`src/rtl/mult_sequencer.sv`:
```
// HI/LO multiply unit for the MIPS core: radix-2 shift-add MULT/MULTU with
// a fixed WIDTH+2 cycle latency, HI/LO hazard stall and MFHI/MFLO/MTHI/MTLO access.
module mult_sequencer #(
  parameter int WIDTH = 32
) (
  input  logic             i_clk,
  input  logic             i_rst_n,
  input  logic             i_start,
  input  logic             i_is_signed,
  input  logic [WIDTH-1:0] i_op_a,
  input  logic [WIDTH-1:0] i_op_b,
  input  logic             i_mfhi_req,
  input  logic             i_mflo_req,
  input  logic             i_mthi_we,
  input  logic             i_mtlo_we,
  input  logic [WIDTH-1:0] i_wdata,
  output logic [WIDTH-1:0] o_rd_data,
  output logic             o_stall,
  output logic             o_busy,
  output logic             o_done,
  output logic [WIDTH-1:0] o_hi,
  output logic [WIDTH-1:0] o_lo
);

  localparam int CW = (WIDTH > 1) ? $clog2(WIDTH) : 1;

  typedef enum logic [1:0] {S_IDLE, S_RUN, S_FIX, S_DONE} state_t;

  state_t             r_state, w_next;
  logic [2*WIDTH-1:0] r_mcand;
  logic [2*WIDTH-1:0] r_acc;
  logic [WIDTH-1:0]   r_mplier;
  logic [CW-1:0]      r_cnt;
  logic               r_neg;
  logic [WIDTH-1:0]   r_hi, r_lo;

  logic               w_busy;
  logic               w_accept;
  logic [WIDTH-1:0]   w_mag_a, w_mag_b;
  logic [2*WIDTH-1:0] w_result;

  assign w_busy   = (r_state == S_RUN) || (r_state == S_FIX);
  assign w_accept = i_start & ~w_busy;

  // Magnitudes are held unsigned, so the most-negative operand maps to 2^(WIDTH-1).
  assign w_mag_a  = (i_is_signed & i_op_a[WIDTH-1]) ? (~i_op_a + 1'b1) : i_op_a;
  assign w_mag_b  = (i_is_signed & i_op_b[WIDTH-1]) ? (~i_op_b + 1'b1) : i_op_b;
  assign w_result = r_neg ? (~r_acc + 1'b1) : r_acc;

  // State register
  always_ff @(posedge i_clk or negedge i_rst_n) begin
    if (!i_rst_n) r_state <= S_IDLE;
    else          r_state <= w_next;
  end

  // Next-state logic
  always_comb begin
    w_next = r_state;
    case (r_state)
      S_IDLE: if (i_start) w_next = S_RUN;
      S_RUN:  if (r_cnt == '0) w_next = S_FIX;
      S_FIX:  w_next = S_DONE;
      S_DONE: w_next = i_start ? S_RUN : S_IDLE;
      default: w_next = S_IDLE;
    endcase
  end

  // Outputs
  always_comb begin
    o_busy    = w_busy;
    o_done    = (r_state == S_DONE);
    o_stall   = w_busy & (i_start | i_mfhi_req | i_mflo_req | i_mthi_we | i_mtlo_we);
    o_rd_data = '0;
    if (i_mfhi_req)      o_rd_data = r_hi;
    else if (i_mflo_req) o_rd_data = r_lo;
  end

  // Shift-add datapath; one multiplier bit per RUN cycle, no early exit.
  always_ff @(posedge i_clk or negedge i_rst_n) begin
    if (!i_rst_n) begin
      r_mcand  <= '0;
      r_mplier <= '0;
      r_acc    <= '0;
      r_cnt    <= '0;
      r_neg    <= 1'b0;
    end else if (w_accept) begin
      r_mcand  <= {{WIDTH{1'b0}}, w_mag_a};
      r_mplier <= w_mag_b;
      r_acc    <= '0;
      r_cnt    <= CW'(WIDTH - 1);
      r_neg    <= i_is_signed & (i_op_a[WIDTH-1] ^ i_op_b[WIDTH-1]);
    end else if (r_state == S_RUN) begin
      if (r_mplier[0]) r_acc <= r_acc + r_mcand;
      r_mcand  <= r_mcand << 1;
      r_mplier <= r_mplier >> 1;
      r_cnt    <= r_cnt - 1'b1;
    end
  end

  // HI/LO: product commits at the end of FIX; moves only when idle and no start.
  always_ff @(posedge i_clk or negedge i_rst_n) begin
    if (!i_rst_n) begin
      r_hi <= '0;
      r_lo <= '0;
    end else if (r_state == S_FIX) begin
      r_hi <= w_result[2*WIDTH-1:WIDTH];
      r_lo <= w_result[WIDTH-1:0];
    end else if (!w_busy && !i_start) begin
      if (i_mthi_we) r_hi <= i_wdata;
      if (i_mtlo_we) r_lo <= i_wdata;
    end
  end

  assign o_hi = r_hi;
  assign o_lo = r_lo;

endmodule

```
`config.mk`:
```
export PLATFORM = asap7
export DESIGN_NAME = mult_sequencer
export DESIGN_NICKNAME = d
export VERILOG_FILES = /design/src/rtl/mult_sequencer.sv
export SDC_FILE = /design/constraint.sdc
export NUM_CORES = 1
export LEC_CHECK = 0
export ABC_AREA = 0
export BUFFER_PORTS_ARGS = -buffer_cell BUFx2_ASAP7_75t_R
export CORE_ASPECT_RATIO = 1.25
export CORE_MARGIN = 2.5
export CORE_UTILIZATION = 25
export CORNER = BC
export CTS_CLUSTER_DIAMETER = 25
export DETAILED_ROUTE_END_ITERATION = 10
export PLACE_DENSITY = 0.46
export REMOVE_ABC_BUFFERS = 1
export SYNTH_ARGS = -nofsm -noshare
export SYNTH_HDL_FRONTEND = slang
export SYNTH_SLANG_ARGS = --single-unit
```
`constraint.sdc`:
```
# times in ps, capacitances in fF
create_clock -name i_clk -period 360 [get_ports i_clk]
set_clock_uncertainty 10 [all_clocks]
set_input_delay 18 -clock i_clk [delete_from_list [all_inputs] [get_ports i_clk]]
set_output_delay 18 -clock i_clk [all_outputs]
set_load 5 [all_outputs]
```
# ---- Word-level counts from Yosys, hierarchy flattened
# Index checks and enable logic that the tools add are counted.
dict set report word_totals {
  register_bits 232
  input_bits 104
  output_inout_bits 99
  word_cells 71
}
dict set report op_classes {
  add_sub_neg 5
  eq_ne 5
  n_mux 24
  n_bitwise 14
  n_reduce_logical 15
}
# cell count
set ops {}
lappend ops {{$mux 32} 12}
lappend ops {{$mux 64} 6}
lappend ops {{$add 32x1->32 const B} 2}
lappend ops {{$add 64x1->64 const B} 1}
lappend ops {{$add 64x64->64} 1}
lappend ops {{$not 32->32} 2}
lappend ops {{$not 64->64} 1}
lappend ops {{$mux 5} 2}
lappend ops {{$reduce_bool 2->1} 5}
lappend ops {{$pmux 2 s4} 1}
lappend ops {{$reduce_and 2->1} 4}
lappend ops {{$and 1x1->1} 5}
lappend ops {{$logic_not 5->1} 1}
lappend ops {{$sub 5x1->5 const B} 1}
lappend ops {{$eq 2x2->1 const B} 2}
lappend ops {{$mux 2} 2}
lappend ops {{$or 1x1->1} 4}
lappend ops {{$eq 2x1->1 const B} 1}
lappend ops {{$logic_not 1->1} 2}
lappend ops {{$logic_not 2->1} 1}
lappend ops {{$ne 2x1->1 const B} 1}
lappend ops {{$ne 2x2->1 const B} 1}
lappend ops {{$logic_and 1x1->1} 1}
lappend ops {{$logic_or 1x1->1} 1}
lappend ops {{3 further kinds} 3}

# ---- Depth between registers and ports, before layout
dict set report logic_depth {
  word_depth 6
  depth_mapped 13
  mapped_depth_nobuf 12
}

# ---- Worst setup path before layout
# OpenSTA, ideal clock, no wires.
dict set report synth_path {
  kind {register -> register}
  from {register r_acc[1]}
  to {register r_hi[31] (netlist: o_hi[31])}
  setup_time_ps 14.8
  arrival_time_ps 300.1
  t_required_ps 335.2
  path_slack_ps 35.1
  path_stages_with_launch 12
  synth_period_minus_slack_ps 324.9
  cell_sequence {DFFASRHQNx1 -> AND5x1 -> AND3x1 -> BUFx2 -> AND4x1 -> AO21x1 -> OA21x2 -> OA21x2 -> OA21x2 -> XOR2x2 -> OA211x2 -> AO21x1}
}
dict set report synth_via {
  elab_chain_cells 4
}
# element line
set synth_lines {}
lappend synth_lines {{start, declared} 31} ;# logic [2*WIDTH-1:0] r_acc;
lappend synth_lines {{start signal, assigned} 93} ;# if (r_mplier[0]) r_acc <= r_acc + r_mcand;
lappend synth_lines {{$not 64->64} 48} ;# assign w_result = r_neg ? (~r_acc + 1'b1) : r_acc;
lappend synth_lines {{$add 64x1->64} 48}
lappend synth_lines {{$mux 64} 48}
lappend synth_lines {{$mux 32} 105} ;# end else if (r_state == S_FIX) begin
lappend synth_lines {{end signal, assigned} 106} ;# r_hi <= w_result[2*WIDTH-1:WIDTH];
lappend synth_lines {{end signal, assigned} 109} ;# if (i_mthi_we) r_hi <= i_wdata;
lappend synth_lines {{end, declared} 35} ;# logic [WIDTH-1:0] r_hi, r_lo;
# No other way between the ends.
# A chain may end at the register's enable or synchronous reset.

# ---- Worst setup path in the final report
dict set report layout_path {
  from {register r_acc[4]}
  to {register r_hi[26] (netlist: o_hi[26])}
}
# The elaborated chain is that of the path after synthesis.

==> flow_summary_export.csv <==
group,metric,value,unit
status,status,"complete, no violations",
worst_setup_path,rr_endpoint,"o_hi[26]",
grt,gr-total-overflow,0,
timing,clock.fmax,2843,MHz
grt,grt_usage,7.032,%
flow_run,maxCapViolations,0,
layout,final_cell_mix,"590 x BUFx2, 232 x DFFASRHQNx1, 232 x TIEHIx1, 206 x AO21x1, 168 x INVx1",
worst_setup_path,cp_common_cell,"OA21x2",
timing,finalHoldViolations,0,
route,num_vias,25600,
clocking,ctsHtreeMaxLevel,1,
timing,setup_slack,8.309,ps
clocking,cts_tree,"built",
worst_setup_path,arrival,400,ps
place,port_buffers,202,
grt,grt_pass1_wl,14.21,mm
power_and_ir_drop,power.internal,5.188,mW
layout,final_common_cell,"BUFx2",
place,dp_hpwl,7.604,mm
synthesis,ys_types,49,
floorplanning,ios,203,
timing,tns,0,ps
power_and_ir_drop,power_per_cell_area,25610,mW/mm^2
worst_setup_path,timing.rr.start,"r_acc[4]",
timing,min_period,351.7,ps
clocking,clockRootBuffer,"BUFx8",
place,dp_slack,14.25,ps
power_and_ir_drop,p_leak,219.7,nW
worst_setup_path,startpoint_type,"register",
route,via_per_inst,7.475,
power_and_ir_drop,peakVddDrop,0.005976,V
grt,grt_pass1_vias,23160,
worst_setup_path,end_kind,"register",
worst_setup_path,r2r.worst_path.cells,10,
route,drtAntennaViolNets,0,
timing,drv_slew,0,
worst_setup_path,max_stage_delay,63,ps
place,place_congestion,0.5803,
route,drtIter0Drc,533,
synthesis,yosysSeqAreaShare,28.97,%
synthesis,synth_comb_area_leader,"compound AO/OA/AOI/OAI gates",
floorplanning,start_util,25.28,%
floorplanning,die-area,0.001590,mm^2
route,drc,0,
floorplanning,fp.dieW,36.17,um
floorplanning,die_h,43.96,um
power_and_ir_drop,comb_power_share,68.9,%
synthesis,avgSynthCellArea,0.1324,um^2
clocking,clk_path_buf_depth,3,
synthesis,ys_seq_elements,232,
power_and_ir_drop,power.switching,4.320,mW
synthesis,synthAdderAreaFrac,1.839,%
power_and_ir_drop,p_clk_share,9.3,%
timing,rsz0062_at_grt,"no",
synthesis,syn_inst,2294,
timing,tightest_slew,247.2,ps
worst_setup_path,reg2reg_slack,8,ps
synthesis,netlist_area,303.6,um^2
grt,grt_max_degree,85,
timing,setup_viol,0,
worst_setup_path,slowest_stage,"DFFASRHQNx1",
clocking,numCtsBuffers,17,
layout,area_growth_syn_to_layout,22.29,%
synthesis,synth-simple-area-share,17.80,%
synthesis,synth_ff_type,"DFFASRHQNx1",
route,routed_wl,9.696,mm
worst_setup_path,path_delay_family,"simple AND/OR/NAND/NOR gates",
synthesis,synth_xor_xnor_area_share,13.28,%
min_path,holdCritPathClass,"in2async",
power_and_ir_drop,seqPwrFrac,21.8,%
route,wl_per_cell,2.832,um
layout,antenna_cells,0,
route,drtPass1Iterations,4,
floorplanning,rows,143,
timing,fin_crit_sh,97.69,%
worst_setup_path,cp_cell_sequence,"AND5x1 -> AND3x1 -> AND5x1 -> AO31x2 -> AND2x2 -> OA21x2 -> OA21x2 -> XNOR2x2 -> OA21x2 -> AO21x1",
synthesis,ys_warn_count,1,
synthesis,synth-compound-area-share,30.49,%
power_and_ir_drop,swShare,45.44,%
synthesis,synthArstFlopShare,100.0,%
clocking,clkLatencyLatePin,71,ps
worst_setup_path,crit_required,409,ps
worst_setup_path,timing.critical_path.buf_inv,0,
clocking,clock-sinks,232,
layout,nNetsFinal,3161,
worst_setup_path,worstPathMaxFanout,8,
clocking,clk_pin_slew_worst_paths,14,ps
floorplanning,fp.coreArea,0.001201,mm^2
worst_setup_path,crit_type,"reg2reg",
timing,relSlewSlack,22.76,%
layout,drive_gt1_share,50.85,%
==> flip-flops by register name, summed over array words and instances, names as in the netlist <==
name / cells
r_neg: 1
o_lo: 32
o_hi: 32
r_mplier: 32
r_acc: 64
r_mcand: 64
r_cnt: 5
r_state: 2
==> routing by layer <==
metal  vias up  wire length, um  track usage [%]
M6           2                0                0
M7           -                8          0.05180
M2       14840             3822            15.96
M3        1214             4869            15.02
M4         117              815            1.816
M5           2              179            1.039
M1        9422                -                -
==> cell type report <==
cell class              count  area (um^2)
clock buffers              20        5.555
clock inverters             9        1.691
flip-flops and latches    232        87.95
inverters                 170        7.465
well taps                 358        10.44
repair buffers            724        55.39
multi-input cells        1679        192.7
fillers                  5752        829.6
tie cells                 232        10.15
==> worst reg2reg max path, stage by stage, from the launching register on <==
cell and delay [ps]:
DFFASRHQNx1 63, AND5x1 45, AND3x1 35, AND5x1 48, AO31x2 28, AND2x2 19
OA21x2 20, OA21x2 18, XNOR2x2 24, OA21x2 16, AO21x1 16
==> stage by stage <==
| stage | cell area [um^2] | std cells | utilization (%) | total power, mW | hold slack (ps) |
|---|---|---|---|---|---|
| final | 371.3 | 3424 | 30.92 | 9.509 | 5.494 |
| after global routing | 371.3 | 3424 | 30.92 | 9.835 | 3.483 |
| after CTS | 371.0 | 3421 | 30.90 | 9.519 | 0.04509 |
| after detailed placement | 335.3 | 3003 | 27.92 | 8.445 | 26.79 |
| after global placement | 335.3 | 3003 | 27.92 | 8.416 | 26.66 |
| after floorplan | 298.1 | 2313 | - | 7.121 | -8.904 |
==> logic make-up (layout without fill, tap and decap cells) <==
logic type,after synthesis,count (layout)
fa+ha+maj,42,42
buf+inv,382,923
compound gates,800,800
simple gates,586,586
xor+xnor,251,251
other cells,1,232
flops,232,232
==> synthesized netlist by cell type, drive strengths merged (9+ instances only) <==
library cell  count  area [um^2]
NOR2             17        1.487
OA211            74        8.631
OAI21           106        12.36
BUF             212        15.63
AND2            115        10.06
OA22             20        2.916
AND4             63        6.430
AOI22             9        1.312
DFFASRHQN       232        87.95
AO21            206        18.02
XOR2             87        13.95
AOI21            80        9.331
XNOR2           164        26.38
OR4              18        1.881
INV             170        7.465
OR3              45        4.039
AND3            110        9.623
OA21            160        16.33
NAND2           115        10.06
OR2              70        6.124
AO221            19        2.770
OAI22            35        5.103
MAJ              41        5.380
OA222            56        9.798
AND5             15        1.750
==> power by group through the flow <==
stage | clock network [mW] | logic, mW | registers, mW
detailed placement | 0 | 6.35 | 2.10
finish | 0.884 | 6.55 | 2.07
global route | 0.929 | 6.80 | 2.11
global placement | 0 | 6.32 | 2.09
floorplan | 0 | 4.78 | 2.34
CTS | 0.896 | 6.54 | 2.08
==> what timing repair did <==
item                                    in CTS  in global routing
endpoints found under the hold margin      214                  0
setup buffers                                0                  3
hold buffers                               389                  0
endpoints found under the setup margin       0                  1
==> how the worst max path moves through the flow <==
| stage | startpoint | depth (start not counted) | slack (ps) | end |
|---|---|---|---|---|
| after floorplan | r_state[0] | 5 | -344 | r_acc[60] |
| after global placement | i_op_a[3] | 11 | 13 | r_mcand[29] |
| after detailed placement | r_acc[3] | 10 | 14 | o_hi[26] |
| after CTS | r_acc[3] | 10 | 7 | o_hi[26] |
| after global routing | r_acc[4] | 10 | 0.3 | o_hi[26] |
| final | r_acc[4] | 10 | 8 | o_hi[26] |
(Power assumes the default switching activity.)
